--- src/rtl/calc_pkg.sv ---
// rtl/calc_pkg.sv - shared calculator constants and multiply FSM state type
package calc_pkg;

    localparam int CALC_WIDTH = 8;

    typedef enum logic [1:0] {
        IDLE = 2'd0,
        RUN  = 2'd1,
        DONE = 2'd2
    } mult_state_t;

endpackage

--- src/rtl/pp_row.sv ---
// rtl/pp_row.sv - one row of 1-bit AND multiply cells forming a partial product
module pp_row #(
    parameter int WIDTH = 8
) (
    input  logic [WIDTH-1:0] mcand_i,
    input  logic             bit_i,
    output logic [WIDTH-1:0] pp_o
);

    for (genvar i = 0; i < WIDTH; i++) begin : g_cell
        assign pp_o[i] = mcand_i[i] & bit_i;
    end

endmodule

--- src/rtl/mult_seq_ctrl.sv ---
// rtl/mult_seq_ctrl.sv - shift-add multiply controller reusing one partial-product row over WIDTH cycles
module mult_seq_ctrl
    import calc_pkg::*;
#(
    parameter int WIDTH = CALC_WIDTH
) (
    input  logic               clk_i,
    input  logic               rst_i,
    input  logic               start_i,
    input  logic [WIDTH-1:0]   a_i,
    input  logic [WIDTH-1:0]   b_i,
    output logic               busy_o,
    output logic               done_o,
    output logic [2*WIDTH-1:0] product_o
);

    localparam int CW = $clog2(WIDTH) + 1;

    mult_state_t        state_q, state_d;
    logic [WIDTH-1:0]   mcand_q, mcand_d;
    logic [WIDTH-1:0]   mplier_q, mplier_d;
    logic [2*WIDTH-1:0] acc_q, acc_d;
    logic [CW-1:0]      cnt_q, cnt_d;
    logic               busy_q, busy_d;
    logic               done_q, done_d;
    logic [2*WIDTH-1:0] product_q, product_d;

    logic [WIDTH-1:0]   pp;
    logic [WIDTH:0]     sum;

    pp_row #(.WIDTH(WIDTH)) u_pp_row (
        .mcand_i (mcand_q),
        .bit_i   (mplier_q[0]),
        .pp_o    (pp)
    );

    assign sum = {1'b0, acc_q[2*WIDTH-1:WIDTH]} + {1'b0, pp};

    always_comb begin
        state_d   = state_q;
        mcand_d   = mcand_q;
        mplier_d  = mplier_q;
        acc_d     = acc_q;
        cnt_d     = cnt_q;
        done_d    = 1'b0;
        product_d = product_q;

        case (state_q)
            IDLE: begin
                if (start_i) begin
                    mcand_d  = a_i;
                    mplier_d = b_i;
                    acc_d    = '0;
                    cnt_d    = '0;
                    state_d  = RUN;
                end
            end
            RUN: begin
                // Carry out of the upper-half add enters the MSB as the accumulator shifts right.
                acc_d    = {sum, acc_q[WIDTH-1:1]};
                mplier_d = mplier_q >> 1;
                cnt_d    = cnt_q + 1'b1;
                if (cnt_q == CW'(WIDTH - 1)) begin
                    state_d = DONE;
                end
            end
            DONE: begin
                product_d = acc_q;
                done_d    = 1'b1;
                state_d   = IDLE;
            end
            default: state_d = IDLE;
        endcase

        // Busy covers the cycle carrying the done pulse as well, so it falls together with done.
        busy_d = (state_d != IDLE) || (state_q == DONE);
    end

    always_ff @(posedge clk_i) begin
        if (rst_i) begin
            state_q   <= IDLE;
            mcand_q   <= '0;
            mplier_q  <= '0;
            acc_q     <= '0;
            cnt_q     <= '0;
            busy_q    <= 1'b0;
            done_q    <= 1'b0;
            product_q <= '0;
        end else begin
            state_q   <= state_d;
            mcand_q   <= mcand_d;
            mplier_q  <= mplier_d;
            acc_q     <= acc_d;
            cnt_q     <= cnt_d;
            busy_q    <= busy_d;
            done_q    <= done_d;
            product_q <= product_d;
        end
    end

    assign busy_o    = busy_q;
    assign done_o    = done_q;
    assign product_o = product_q;

endmodule
--- config.mk ---
export PLATFORM = asap7
export DESIGN_NAME = mult_seq_ctrl
export DESIGN_NICKNAME = d
export VERILOG_FILES = /design/src/rtl/calc_pkg.sv /design/src/rtl/pp_row.sv /design/src/rtl/mult_seq_ctrl.sv
export SDC_FILE = /design/constraint.sdc
export NUM_CORES = 1
export LEC_CHECK = 0
export BUFFER_PORTS_ARGS = -buffer_cell BUFx2_ASAP7_75t_R
export CORE_MARGIN = 2
export CORE_UTILIZATION = 30
export CORNER = TC
export DETAILED_ROUTE_END_ITERATION = 16
export SLEW_MARGIN = 0
export SYNTH_ARGS = -nofsm -noshare
export SYNTH_HDL_FRONTEND = slang
export SYNTH_SLANG_ARGS = --single-unit
--- constraint.sdc ---
# times in ps, capacitances in fF
create_clock -name clk_i -period 470 [get_ports clk_i]
set_clock_uncertainty 20 [all_clocks]
set_input_delay 23.5 -clock clk_i [delete_from_list [all_inputs] [get_ports clk_i]]
set_output_delay 23.5 -clock clk_i [all_outputs]
set_load 0.5 [all_outputs]
# [Yosys cells after proc, flatten, opt, wreduce, memory -nomap -nowiden]
# Index checks and enable logic that the tools add are counted.
[word_totals] reg_bits=56 input_bits=19 output_inout_bits=18
[op_classes] addsub=2 n_eq_ne=4 mux=10 bitwise=8 n_reduce_logical=6
[op_table] operator="16-bit one-hot mux with 2 select lines" count=1
[op_table] operator="16-bit 2-to-1 mux" count=1
[op_table] operator="8-bit one-hot mux with 2 select lines" count=1
[op_table] operator="8-bit by 8-bit adder with 9-bit output" count=1
[op_table] operator="1-bit AND" count=8
[op_table] operator="8-bit 2-to-1 mux" count=1
[op_table] operator="4-bit one-hot mux with 2 select lines" count=1
[op_table] operator="4-bit by 1-bit adder with 4-bit output, second input constant" count=1
[op_table] operator="4-bit by 3-bit equality test with 1-bit output, second input constant" count=1
[op_table] operator="2-bit 2-to-1 mux" count=2
[op_table] operator="4-bit 2-to-1 mux" count=1
[op_table] operator="2-bit one-hot mux with 2 select lines" count=1
[op_table] operator="2-bit AND reduction" count=2
[op_table] operator="2-bit nonzero test" count=2
[op_table] operator="2-bit by 1-bit equality test with 1-bit output, second input constant" count=1
[op_table] operator="2-bit equality test, second input constant" count=1
[op_table] operator="2-bit zero test" count=1
[op_table] operator="2-bit inequality test, second input constant" count=1
[op_table] operator="1-bit logical OR" count=1
[op_table] operator="1-bit 2-to-1 mux" count=1

# [Logic depth before layout (Yosys ltp)]
# Gate-level depths: netlist of run 1.
[depth] depth_word=5 mapped_depth=9

# [Cells and area by module]
# Synthesis of run 1 repeated with hierarchy kept, for this count alone.
[hier_totals] cells_unflattened=292 hier_area_um2=38.885
[modules_own_cells] module="mult_seq_ctrl" n_inst=1 cells_per_inst=284 area_each_um2=38.185
[modules_own_cells] module="pp_row" n_inst=1 cells_per_inst=8 area_each_um2=0.700

# [Worst setup path after synthesis of run 1]
# No wires, ideal clock.
[synth_path] path_type="reg-to-reg" from="register mplier_q[0]" to="register acc_q[15]" t_arrival_ps=317.2 slack_ps=111.6 path_stages_with_launch=10 path_buffers=1 path_cell_list="DFFHQNx1 > BUFx6f > OR3x1 > INVx1 > FAx1 > OR4x1 > OA21x2 > AO222x2 > AO21x1 > OAI21x1"
[synth_between] elab_chain_cells=3
[synth_rtl] element="from (decl)" line="mult_seq_ctrl.sv:21" source="logic [WIDTH-1:0] mplier_q, mplier_d;"
[synth_rtl] element="from (signal assigned)" line="mult_seq_ctrl.sv:92" source="mplier_q <= mplier_d;"
[synth_rtl] element="1-bit AND" line="pp_row.sv:11" source="assign pp_o[i] = mcand_i[i] & bit_i;"
[synth_rtl] element="8-bit by 8-bit adder with 9-bit output *" line="mult_seq_ctrl.sv:37" source="assign sum = {1'b0, acc_q[2*WIDTH-1:WIDTH]} + {1'b0, pp};"
[synth_rtl] element="16-bit one-hot mux with 2 select lines *" line="mult_seq_ctrl.sv:48" source="case (state_q)"
[synth_rtl] element="to (signal assigned)" line="mult_seq_ctrl.sv:84" source="acc_q <= '0;"
[synth_rtl] element="to (signal assigned)" line="mult_seq_ctrl.sv:93" source="acc_q <= acc_d;"
[synth_rtl] element="to (decl)" line="mult_seq_ctrl.sv:22" source="logic [2*WIDTH-1:0] acc_q, acc_d;"
# Mark *: on every way between the ends. The rest lies on a longest branch, timed or not.
# A chain may end at the register's enable or synchronous reset.

# [Final worst setup path of run 1]
# Same ends and word-level chain as after synthesis.

==> results of run 1 <==
==> power by group through the flow <==
stage / Sequential [mW] / Clock (mW) / Combinational [mW]
2_1_floorplan: 0.155 / 0 / 0.0255
4_1_cts: 0.151 / 0.0979 / 0.0318
3_5_place_dp: 0.157 / 0 / 0.0276
3_3_place_gp: 0.157 / 0 / 0.0275
5_1_grt: 0.152 / 0.102 / 0.0336
6_report: 0.151 / 0.0962 / 0.0316
==> final timing paths <==
check           endpoint  slack [ps]  cells past startpoint
min reg2reg     acc_q[6]          33                      1
max            acc_q[15]         101                      8
min          mplier_q[4]         0.9                      5
max reg2reg    acc_q[15]         101                      8
==> cells in the mapped netlist, types with 2 or more instances <==
master	n	area share, %
AND2x2_ASAP7_75t_R	7	1.5
AND3x1_ASAP7_75t_R	6	1.3
AO211x2_ASAP7_75t_R	2	1.2
AO21x1_ASAP7_75t_R	9	1.9
AO32x1_ASAP7_75t_R	4	1.2
AOI211x1_ASAP7_75t_R	8	3.5
BUFx2_ASAP7_75t_R	18	3.2
BUFx3_ASAP7_75t_R	3	0.65
DFFHQNx1_ASAP7_75t_R	56	40
INVx1_ASAP7_75t_R	31	3.3
MAJx2_ASAP7_75t_R	2	0.65
NAND2x1_ASAP7_75t_R	30	6.5
NOR2x1_ASAP7_75t_R	7	1.5
NOR3x1_ASAP7_75t_R	4	1.6
OA211x2_ASAP7_75t_R	34	9.8
OA21x2_ASAP7_75t_R	11	2.8
OAI21x1_ASAP7_75t_R	4	1.2
OAI22x1_ASAP7_75t_R	10	3.6
OR2x2_ASAP7_75t_R	13	2.8
OR3x1_ASAP7_75t_R	13	2.8
OR4x1_ASAP7_75t_R	3	0.75
OR5x1_ASAP7_75t_R	2	0.58
XNOR2x2_ASAP7_75t_R	5	2.0
==> per-layer routing <==
| metal | vias to the layer above | global-route usage, % | part of all wire (%) |
|---|---|---|---|
| M7 | - | 0 | 0 |
| M1 | 1154 | - | - |
| M3 | 112 | 6.83 | 43 |
| M6 | 0 | 0 | 0 |
| M2 | 1502 | 9.79 | 47 |
| M5 | 0 | 0.614 | 1.2 |
| M4 | 18 | 1.75 | 8.2 |
==> critical path: cells and delay by family, from the launching register on <==
| family | cells | cell delay [ps] |
|---|---|---|
| AOI/OAI and AO/OA | 4 | 96 |
| and+or+nand+nor | 2 | 93 |
| DFF | 1 | 92 |
| adders and majority gates | 1 | 36 |
| buffers and inverters | 1 | 19 |
==> cell type report <==
| cell class | count | area [um2] | share of cell area (%) |
|---|---|---|---|
| Multi-Input combinational cell | 188 | 21.1 | 44.4 |
| Sequential cell | 56 | 16.3 | 34.4 |
| Timing Repair Buffer | 68 | 5.00 | 10.5 |
| Tap cell | 84 | 2.45 | 5.15 |
| Inverter | 32 | 1.41 | 2.98 |
| Clock buffer | 7 | 1.15 | 2.42 |
| Clock inverter | 1 | 0.0729 | 0.153 |
==> cell families (layout without fill, tap and decap cells) <==
| logic type | after synthesis | after routing | synth area share (%) |
|---|---|---|---|
| adder cells (fa/ha/maj) | 3 | 3 | 1.15 |
| flip-flops | 56 | 56 | 40.3 |
| buffers and inverters | 54 | 108 | 7.73 |
| AO/OA/AOI/OAI | 90 | 90 | 27.9 |
| XOR/XNOR | 6 | 6 | 2.37 |
| AND/OR/NAND/NOR | 89 | 89 | 20.6 |
==> flip-flops by register name, summed over array words and instances (netlist names) <==
register,count
acc_q,16
product_o,16
mcand_q,8
mplier_q,8
cnt_q,4
state_q,2
busy_o,1
done_o,1
==> stage by stage <==
stage	cell area, um2	hold WS, ps	utilization [%]	cells	setup WS, ps
after floorplan	40.6	22.9	-	298	112
after global placement	44.2	35.2	33.7	399	108
after detailed placement	44.2	34.9	33.7	399	105
after CTS	47.5	0.619	36.3	436	103
after global routing	47.5	0.717	36.3	436	94.8
final	47.5	0.947	36.3	436	101
==> results.rst, run 1 <==
.. list-table::
   :header-rows: 1

   * - Metric
     - Value
   * - Status
     - finished clean
   * - Final Hold Violating Endpoints
     - 0
   * - Count of nets after finishing
     - 371
   * - Relative contribution of sequential cells to total power
     - between 50% and 60%
   * - Worst rel slew slack
     - between 50% and 60%
   * - WL per Instance
     - between 1.5 and 2 um
   * - Post-Route Setup TNS
     - 0 ps
   * - H-tree levels
     - 2
   * - Unique masters post-synth
     - 39
   * - Most common library cell in the layout ignoring fill and taps
     - BUFx2_ASAP7_75t_R
   * - Power after layout
     - 0.279 mW
   * - Clock transition time at the flip-flop clock pins of the worst setup and hold paths
     - a little over 30 ps
   * - Element type at the critical path end
     - flop
   * - Die Width
     - roughly 16 um
   * - Startpoint of the most critical hold path
     - b_i[4]
   * - Count of buffers inserted at the top-level ports
     - 36
   * - Clock latency reported for the late side of the worst-skew pair
     - 60 ps
   * - Unrepaired setup endpoints after global routing
     - no
   * - Total leakage power
     - around 42 nW
   * - Floorplan Core Area
     - 131 um2
   * - Site Rows
     - 42
   * - Die area
     - between 200 and 250 um2
   * - Final antenna-violating net count
     - 0
   * - Biggest fanout along the worst timing path
     - 12
   * - CTS tree
     - done
   * - Placed wire-length estimate after detailed placement
     - between 500 and 600 um
   * - Number of filler cells placed in the layout
     - approximately 620
   * - Max Transition Viols Final
     - 0
   * - GRT Residual Overflow
     - 0
   * - Weighted congestion at the end of routability-driven global placement
     - ~0.56
   * - DR WL M4
     - about 63 um
   * - Number of global-route vias before repair
     - ~2.6k
   * - Net Count, Synth
     - 318
   * - Post-synthesis async set-or-reset flop share
     - 0%
   * - Number of buffers inserted by post-CTS setup repair
     - 0
   * - Cell-by-cell trace of the critical path
     - OR3x1 -> INVx1 -> FAx1 -> OR4x1 -> OA21x2 -> AO222x2 -> AO21x1 -> OAI21x1
   * - Total clock sinks
     - between 50 and 60
   * - Post-detailed-route via-to-cell ratio
     - roughly 6.4
   * - Die height
     - between 15 and 20 um
   * - Share of total power consumed by net switching
     - ~24%
   * - Critical Path RT
     - between 400 and 500 ps
   * - Drc violations
     - 0
   * - Critical path launch point type
     - flop
   * - Post-synthesis average cell area
     - approximately 0.14 um2
   * - Final period util
     - 78.5%
   * - Final setup violation count
     - 0
   * - Number of resized instances in the post-cts repair step
     - 0
   * - Internal portion of total power
     - 0.211 mW
   * - Number of hold buffers added after cts
     - 29
   * - Max rail drop VDD
     - between 0.0015 and 0.002 V
   * - Router iterations before antenna repair
     - 3
   * - Worst hold path type
     - primary input to flop
   * - Gate count after technology mapping
     - about 300
   * - Slowest CP cell
     - DFFHQNx1_ASAP7_75t_R
   * - Register area share after synthesis
     - around 40%
   * - Cell at the root of the clock tree
     - BUFx4_ASAP7_75t_R
   * - Total wirelength of the detailed-routed design
     - roughly 770 um
   * - Netlist Area Pre-Place
     - 40.6 um2
   * - I/O pin total
     - 37
   * - Ratio of cells with drive above 1 in the final layout
     - between 40% and 50%
   * - Combinational group share of total power
     - 11.3%
   * - Commonest cells after routing, fill and taps aside
     - BUFx2_ASAP7_75t_R (65), DFFHQNx1_ASAP7_75t_R (56), OA211x2_ASAP7_75t_R (34), INVx1_ASAP7_75t_R (31), NAND2x1_ASAP7_75t_R (30)
   * - Post-layout minimum cycle time
     - 369 ps
   * - Diodes inserted
     - 0
   * - Longest individual stage delay on the worst path
     - between 90 and 100 ps
   * - Buffer depth of the longest clock path
     - 2
   * - Largest net degree at the start of global routing
     - 27
   * - Most frequently used flop master after synthesis
     - DFFHQNx1_ASAP7_75t_R
   * - Arrival time of the worst setup path
     - between 300 and 400 ps
   * - Flops & latches, synth
     - 56
   * - FF-to-FF Start
     - mplier_q[0]
   * - Via count
     - between 2k and 3k
   * - Number of maximum-capacitance constraint violations
     - 0
   * - Post-route M2 wirelength
     - 362 um
   * - Initial drt markers
     - 98
   * - Initial standard-cell utilization of the core
     - between 30% and 40%
   * - GRT Resource Usage Total
     - between 3 and 4%
   * - Power density relative to cell area
     - 5870 mW/mm2
   * - Net switching power of the design
     - roughly 0.068 mW
   * - M3 wire length
     - roughly 330 um
   * - Global-route wire length before repair
     - 1260 um
   * - Timing startpoint of the critical path
     - mplier_q[0]
   * - Maximum clock frequency
     - ~2700 MHz
   * - Worst Max-Slew Pin Slew
     - about 150 ps
   * - Number of buffers inserted during clock tree synthesis
     - 5
   * - Synth Warn #
     - 1
   * - Share of total power in the clock network
     - roughly a third
   * - Signed area change from the synthesized netlist to the final layout
     - 17.1%
   * - Category of the most critical setup path
     - flop to flop
Power figures use the tool's default switching activity.
==> run 2: changes to the inputs <==
--- a/config.mk
+++ b/config.mk
@@ -5,6 +5,7 @@
 export SDC_FILE = /design/constraint.sdc
 export NUM_CORES = 1
 export LEC_CHECK = 0
+export ABC_AREA = 1
 export BUFFER_PORTS_ARGS = -buffer_cell BUFx2_ASAP7_75t_R
 export CORE_MARGIN = 2
 export CORE_UTILIZATION = 30
==> constraint.sdc (replaced) <==
# times in ps, capacitances in fF
create_clock -name clk_i -period 310 [get_ports clk_i]
set_clock_uncertainty 20 [all_clocks]
set_input_delay 15.5 -clock clk_i [delete_from_list [all_inputs] [get_ports clk_i]]
set_output_delay 15.5 -clock clk_i [all_outputs]
set_load 0.5 [all_outputs]
==> results.rst, run 2 <==
.. list-table::
   :header-rows: 1

   * - Metric
     - Value
   * - Via count
     - 2846
   * - Commonest cells after routing, fill and taps aside
     - BUFx2_ASAP7_75t_R (77), INVx1_ASAP7_75t_R (74), DFFHQNx1_ASAP7_75t_R (56), OA21x2_ASAP7_75t_R (42), OAI21x1_ASAP7_75t_R (16)
   * - Post-Layout Inst Area
     - roughly 49 um2
   * - Ratio of cells with drive above 1 in the final layout
     - between 40% and 50%
   * - FF-to-FF Start
     - mplier_q[0]
   * - Router iterations before antenna repair
     - 2
   * - Die area
     - about 240 um2
   * - Register area share after synthesis
     - about two fifths
   * - Worst rel slew slack
     - 65.2%
   * - Number of resized instances in the post-cts repair step
     - 0
   * - Startpoint of the most critical hold path
     - a_i[6]
   * - H-tree levels
     - 2
   * - Post-synthesis async set-or-reset flop share
     - 0%
   * - Cell accounting for the most synthesized area
     - DFFHQNx1_ASAP7_75t_R
   * - Slowest CP cell
     - DFFHQNx1_ASAP7_75t_R
   * - Critical path buffer and inverter count
     - 2
   * - Capture point of the critical path
     - acc_q[13]
   * - GRT Resource Usage Total
     - under 10%
   * - Weighted congestion at the end of routability-driven global placement
     - approximately 0.54
   * - Global-route wire length before repair
     - 1230 um
   * - Site Rows
     - 42
   * - Unrepaired setup endpoints after global routing
     - no
   * - WL per Instance
     - about 1.6 um
   * - Worst reg2reg path depth
     - 8
   * - Synth Warn #
     - 1
   * - Arrival time of the worst setup path
     - between 300 and 400 ps
   * - CTS tree
     - done
   * - Endpoint of the most critical register-to-register path
     - acc_q[13]
   * - GRT Residual Overflow
     - 0
   * - Critical path launch point type
     - flop
   * - Net Count, Synth
     - 341
   * - Most common library cell in the layout ignoring fill and taps
     - BUFx2_ASAP7_75t_R
   * - Maximum clock frequency
     - ~3500 MHz
   * - Initial drt markers
     - 53
   * - Cell at the root of the clock tree
     - BUFx4_ASAP7_75t_R
   * - Largest net degree at the start of global routing
     - 26
   * - Status
     - finished clean
   * - Gate count after technology mapping
     - roughly 320
   * - Cell-by-cell trace of the critical path
     - BUFx6f -> NOR2x2 -> FAx1 -> INVx1 -> NAND3x2 -> AOI21x1 -> AND2x2 -> OAI21x1
   * - Area of the multi-input gates
     - ~19 um2
   * - Power density relative to cell area
     - 8520 mW/mm2
   * - WP depth
     - 8
   * - Number of buffers inserted by post-CTS setup repair
     - 0
   * - Post-Route Setup TNS
     - 0 ps
   * - Combined flip-flop and latch cell area
     - 16.3 um2
   * - Unique masters post-synth
     - 27
   * - Post-synth top cells
     - INVx1_ASAP7_75t_R (74), DFFHQNx1_ASAP7_75t_R (56), OA21x2_ASAP7_75t_R (42)
   * - Post-detailed-route via-to-cell ratio
     - 5.87
   * - Diodes inserted
     - 0
   * - Power after layout
     - around 0.42 mW
   * - Area share of the largest cell type after synthesis
     - 40.6%
   * - Post-route M2 wirelength
     - 352 um
   * - Number of global-route vias before repair
     - around 2.6k
   * - Total leakage power
     - 45.9 nW
   * - Final antenna-violating net count
     - 0
   * - Clock latency reported for the late side of the worst-skew pair
     - between 60 and 70 ps
   * - Area contributors post-synth
     - DFFHQNx1_ASAP7_75t_R (41%), OA21x2_ASAP7_75t_R (11%), INVx1_ASAP7_75t_R (8.1%)
   * - I/O pin total
     - 37
   * - Most frequently used flop master after synthesis
     - DFFHQNx1_ASAP7_75t_R
   * - Count of nets after finishing
     - between 400 and 500
   * - Netlist Area Pre-Place
     - about 40 um2
   * - Timing startpoint of the critical path
     - mplier_q[0]
   * - Die height
     - about 16 um
   * - Max Transition Viols Final
     - 0
   * - Final Hold Violating Endpoints
     - 0
   * - Post-synthesis average cell area
     - roughly 0.13 um2
   * - Most frequent cell after synthesis
     - INVx1_ASAP7_75t_R
   * - M3 wire length
     - 334 um
   * - Number of maximum-capacitance constraint violations
     - 0
   * - Total clock sinks
     - 56
   * - Number of buffers inserted during clock tree synthesis
     - 5
   * - Die Width
     - roughly 16 um
   * - Post-layout minimum cycle time
     - 288 ps
   * - Critical Path RT
     - ~340 ps
   * - Final period util
     - between 90% and 100%
   * - Worst Max-Slew Pin Slew
     - around 110 ps
   * - Number of hold buffers added after cts
     - 38
   * - Signed area change from the synthesized netlist to the final layout
     - 22.5%
   * - Biggest fanout along the worst timing path
     - 10
   * - Max rail drop VDD
     - approximately 0.0033 V
   * - Number of filler cells placed in the layout
     - approximately 640
   * - Post-DP Area
     - between 40 and 50 um2
   * - Clock transition time at the flip-flop clock pins of the worst setup and hold paths
     - approximately 32 ps
   * - Floorplan Core Area
     - 130 um2
   * - Drc violations
     - 0
   * - DR WL M4
     - 49 um
   * - Longest individual stage delay on the worst path
     - between 60 and 70 ps
   * - Crit-path leading delay family
     - simple AND/OR/NAND/NOR gates
   * - Initial standard-cell utilization of the core
     - 30.8%
   * - Element type at the critical path end
     - flop
   * - Flops & latches, synth
     - between 50 and 60
   * - Buffer depth of the longest clock path
     - 2
   * - Total wirelength of the detailed-routed design
     - 752 um
   * - Placed wire-length estimate after detailed placement
     - approximately 570 um
   * - Worst hold path type
     - primary input to flop
   * - Category of the most critical setup path
     - flop to flop
   * - Final setup violation count
     - 0
   * - R2R Setup Slk
     - approximately 22 ps
   * - Count of buffers inserted at the top-level ports
     - 36
-- run 2: layout make-up --
cell class	instances	area share [%]
Clock buffer	6	1.92
Clock inverter	2	0.918
Inverter	75	6.69
Multi-Input combinational cell	176	39.2
Sequential cell	56	33.2
Tap cell	84	4.97
Timing Repair Buffer	86	13.1
-- run 2: metal layers --
metal  share of wire, %  track usage [%]  vias to the layer above
M2                   47             9.11                     1541
M5                  2.0            0.950                        0
M6                    0                0                        0
M4                  6.5             1.26                       15
M7                    0                0                        -
M3                   44             6.94                       84
M1                    -                -                     1206
-- run 2: cell families after synthesis --
logic type / synth area share, %
xor gates and xnor gates: 0.798
DFF: 40.6
adders and majority gates: 0.508
and+or+nand+nor: 17.3
buffers and inverters: 11.3
AOI/OAI and AO/OA: 29.5
-- run 2: worst register-to-register path, stage by stage, from the launching register on --
cell,delay [ps]
DFFHQNx1_ASAP7_75t_R,64
BUFx6f_ASAP7_75t_R,29
NOR2x2_ASAP7_75t_R,16
FAx1_ASAP7_75t_R,34
INVx1_ASAP7_75t_R,31
NAND3x2_ASAP7_75t_R,26
AOI21x1_ASAP7_75t_R,21
AND2x2_ASAP7_75t_R,26
OAI21x1_ASAP7_75t_R,11
-- run 2: power breakdown --
part	leakage (nW)	switching (mW)	total (mW)	internal [mW]
registers	12.4	0.00501	0.224	0.219
clock network	1.62	0.0765	0.143	0.0667
logic	31.9	0.0259	0.0519	0.0260
total	45.9	0.107	0.420	0.312
-- run 2: worst min-delay path by stage --
stage                   to  slack (ps)  depth (start not counted)
3_3_place_gp   mplier_q[7]          23                          2
4_1_cts         mcand_q[4]         0.2                          4
6_report        mcand_q[6]           2                          4
3_5_place_dp   mplier_q[7]          23                          2
5_1_grt         mcand_q[7]           1                          4
2_1_floorplan  mplier_q[7]           6                          1
-- run 2: metrics by stage --
step	std cells	util (%)	setup WS, ps	hold slack [ps]
final	485	37.7	22.2	2.33
after global routing	485	37.7	9.23	1.14
after CTS	482	37.6	22.4	0.207
after detailed placement	436	34.4	21.7	23.3
after global placement	436	34.4	23.7	23.0
after floorplan	321	-	8.95	5.91
==> run 3: changes to the inputs <==
--- a/config.mk
+++ b/config.mk
@@ -10,6 +10,7 @@
 export CORE_MARGIN = 2
 export CORE_UTILIZATION = 30
 export CORNER = TC
+export CTS_BUF_LIST = BUFx8_ASAP7_75t_R
 export DETAILED_ROUTE_END_ITERATION = 16
 export SLEW_MARGIN = 0
 export SYNTH_ARGS = -nofsm -noshare
==> results.rst, run 3 (same netlist as run 2, synthesis figures left out) <==
.. list-table::
   :header-rows: 1

   * - Metric
     - Value
   * - Post-Layout Inst Area
     - roughly 48 um2
   * - Die height
     - 15.6 um
   * - Cell total after placement
     - between 400 and 500
   * - Maximum clock frequency
     - 3510 MHz
   * - DP Worst Slack
     - ~22 ps
   * - Final setup violation count
     - 0
   * - Total wirelength of the detailed-routed design
     - 735 um
   * - Initial drt markers
     - 50
   * - Count of nets after finishing
     - 400
   * - CTS tree
     - done
   * - Die area
     - ~240 um2
   * - Unrepaired setup endpoints after global routing
     - no
   * - Max rail drop VDD
     - about 0.0025 V
   * - Initial standard-cell utilization of the core
     - between 30% and 40%
   * - Final Hold Violating Endpoints
     - 0
   * - Number of hold buffers added after cts
     - 21
   * - WL per Instance
     - ~1.6 um
   * - Hold Path Cell Cnt
     - 4
   * - Cell at the root of the clock tree
     - BUFx8_ASAP7_75t_R
   * - Most common library cell in the layout ignoring fill and taps
     - INVx1_ASAP7_75t_R
   * - Final critical-path setup slack
     - around 25 ps
   * - Via count
     - 2743
   * - Biggest fanout along the worst timing path
     - 10
   * - Number of global-route vias before repair
     - between 2k and 3k
   * - Category of the most critical setup path
     - flop to flop
   * - Die Width
     - 15.6 um
   * - Number of maximum-capacitance constraint violations
     - 0
   * - Critical path launch point type
     - flop
   * - Clock latency reported for the late side of the worst-skew pair
     - 52 ps
   * - Buffer depth of the longest clock path
     - 2
   * - Weighted congestion at the end of routability-driven global placement
     - around 0.54
   * - Total leakage power
     - around 44 nW
   * - Ratio of cells with drive above 1 in the final layout
     - 39.4%
   * - Element type at the critical path end
     - flop
   * - Post-DP Area
     - 44.8 um2
   * - Commonest cells after routing, fill and taps aside
     - INVx1_ASAP7_75t_R (74), BUFx2_ASAP7_75t_R (57), DFFHQNx1_ASAP7_75t_R (56), OA21x2_ASAP7_75t_R (42), OAI21x1_ASAP7_75t_R (16)
   * - Diodes inserted
     - 0
   * - Floorplan Core Area
     - approximately 130 um2
   * - Clock transition time at the flip-flop clock pins of the worst setup and hold paths
     - 20 ps
   * - Largest net degree at the start of global routing
     - 26
   * - Post-Route Setup TNS
     - 0 ps
   * - Post-detailed-route via-to-cell ratio
     - a little under 6
   * - Final period util
     - 91.8%
   * - Post-layout minimum cycle time
     - approximately 280 ps
   * - Status
     - finished clean
   * - Global-route wire length before repair
     - between 1000 and 1500 um
   * - Number of buffers inserted by post-CTS setup repair
     - 0
   * - Placed wire-length estimate after detailed placement
     - approximately 570 um
   * - Total clock sinks
     - 56
   * - Power density relative to cell area
     - roughly 8600 mW/mm2
   * - Critical Path RT
     - between 300 and 400 ps
   * - H-tree levels
     - 2
   * - Layout Cells excl Fill
     - 465
   * - Signed area change from the synthesized netlist to the final layout
     - 18.9%
   * - Power after layout
     - between 0.4 and 0.5 mW
   * - Arrival time of the worst setup path
     - between 300 and 400 ps
   * - I/O pin total
     - 37
   * - Site Rows
     - 42
   * - Final core area utilization
     - between 30% and 40%
   * - Number of resized instances in the post-cts repair step
     - 0
   * - Count of buffers inserted at the top-level ports
     - 36
   * - GRT Resource Usage Total
     - ~3.6%
   * - Router iterations before antenna repair
     - 2
   * - Number of buffers inserted during clock tree synthesis
     - 5
   * - Worst hold path type
     - primary input to flop
   * - Drc violations
     - 0
   * - GRT Residual Overflow
     - 0
   * - Worst rel slew slack
     - around two thirds
   * - Final antenna-violating net count
     - 0
   * - Worst hold slack after final layout
     - ~1.2 ps
   * - Max Transition Viols Final
     - 0
   * - Worst reg2reg path depth
     - 8
   * - Worst Max-Slew Pin Slew
     - 112 ps
## run 3: changes by cell type in the layout (fill, tap and decap cells not counted), sizes merged
| cell | previous run | this run |
|---|---|---|
| BUF | 92 | 71 |
| INV | 76 | 77 |
## run 3: routing by layer
layer / up-vias / global-route usage (%) / routed length (um)
M7: - / 0 / 0
M5: 0 / 0.950 / 13
M1: 1166 / - / -
M4: 13 / 1.08 / 44
M6: 0 / 0 / 0
M2: 1480 / 8.98 / 355
M3: 84 / 6.66 / 322
## run 3: worst paths after layout
path	from	slack, ps	end
setup / recovery	mplier_q[0]	25	acc_q[13]
hold / removal	b_i[7]	1	mplier_q[7]
setup reg to reg	mplier_q[0]	25	acc_q[13]
hold reg to reg	mplier_q[4]	42	mplier_q[4]
## run 3: cell type report
class                   instances  area (um2)
clock buffers                   5       0.875
clock inverters                 3       0.539
fillers                       655        82.6
inverters                      75        3.30
multi-input cells             176        19.3
flip-flops and latches         56        16.3
well taps                      84        2.45
repair buffers                 66        5.00
## run 3: critical path, stage by stage (launching register included)
cell	delay (ps)
DFFHQNx1_ASAP7_75t_R	61
BUFx6f_ASAP7_75t_R	29
NOR2x2_ASAP7_75t_R	16
FAx1_ASAP7_75t_R	34
INVx1_ASAP7_75t_R	31
NAND3x2_ASAP7_75t_R	25
AOI21x1_ASAP7_75t_R	21
AND2x2_ASAP7_75t_R	26
OAI21x1_ASAP7_75t_R	11
## run 3: power by group
part	leakage [nW]	internal, mW	switching, mW	total, mW
Sequential	12.4	0.220	0.00500	0.225
Combinational	30.3	0.0222	0.0246	0.0468
Clock	1.60	0.0622	0.0784	0.141
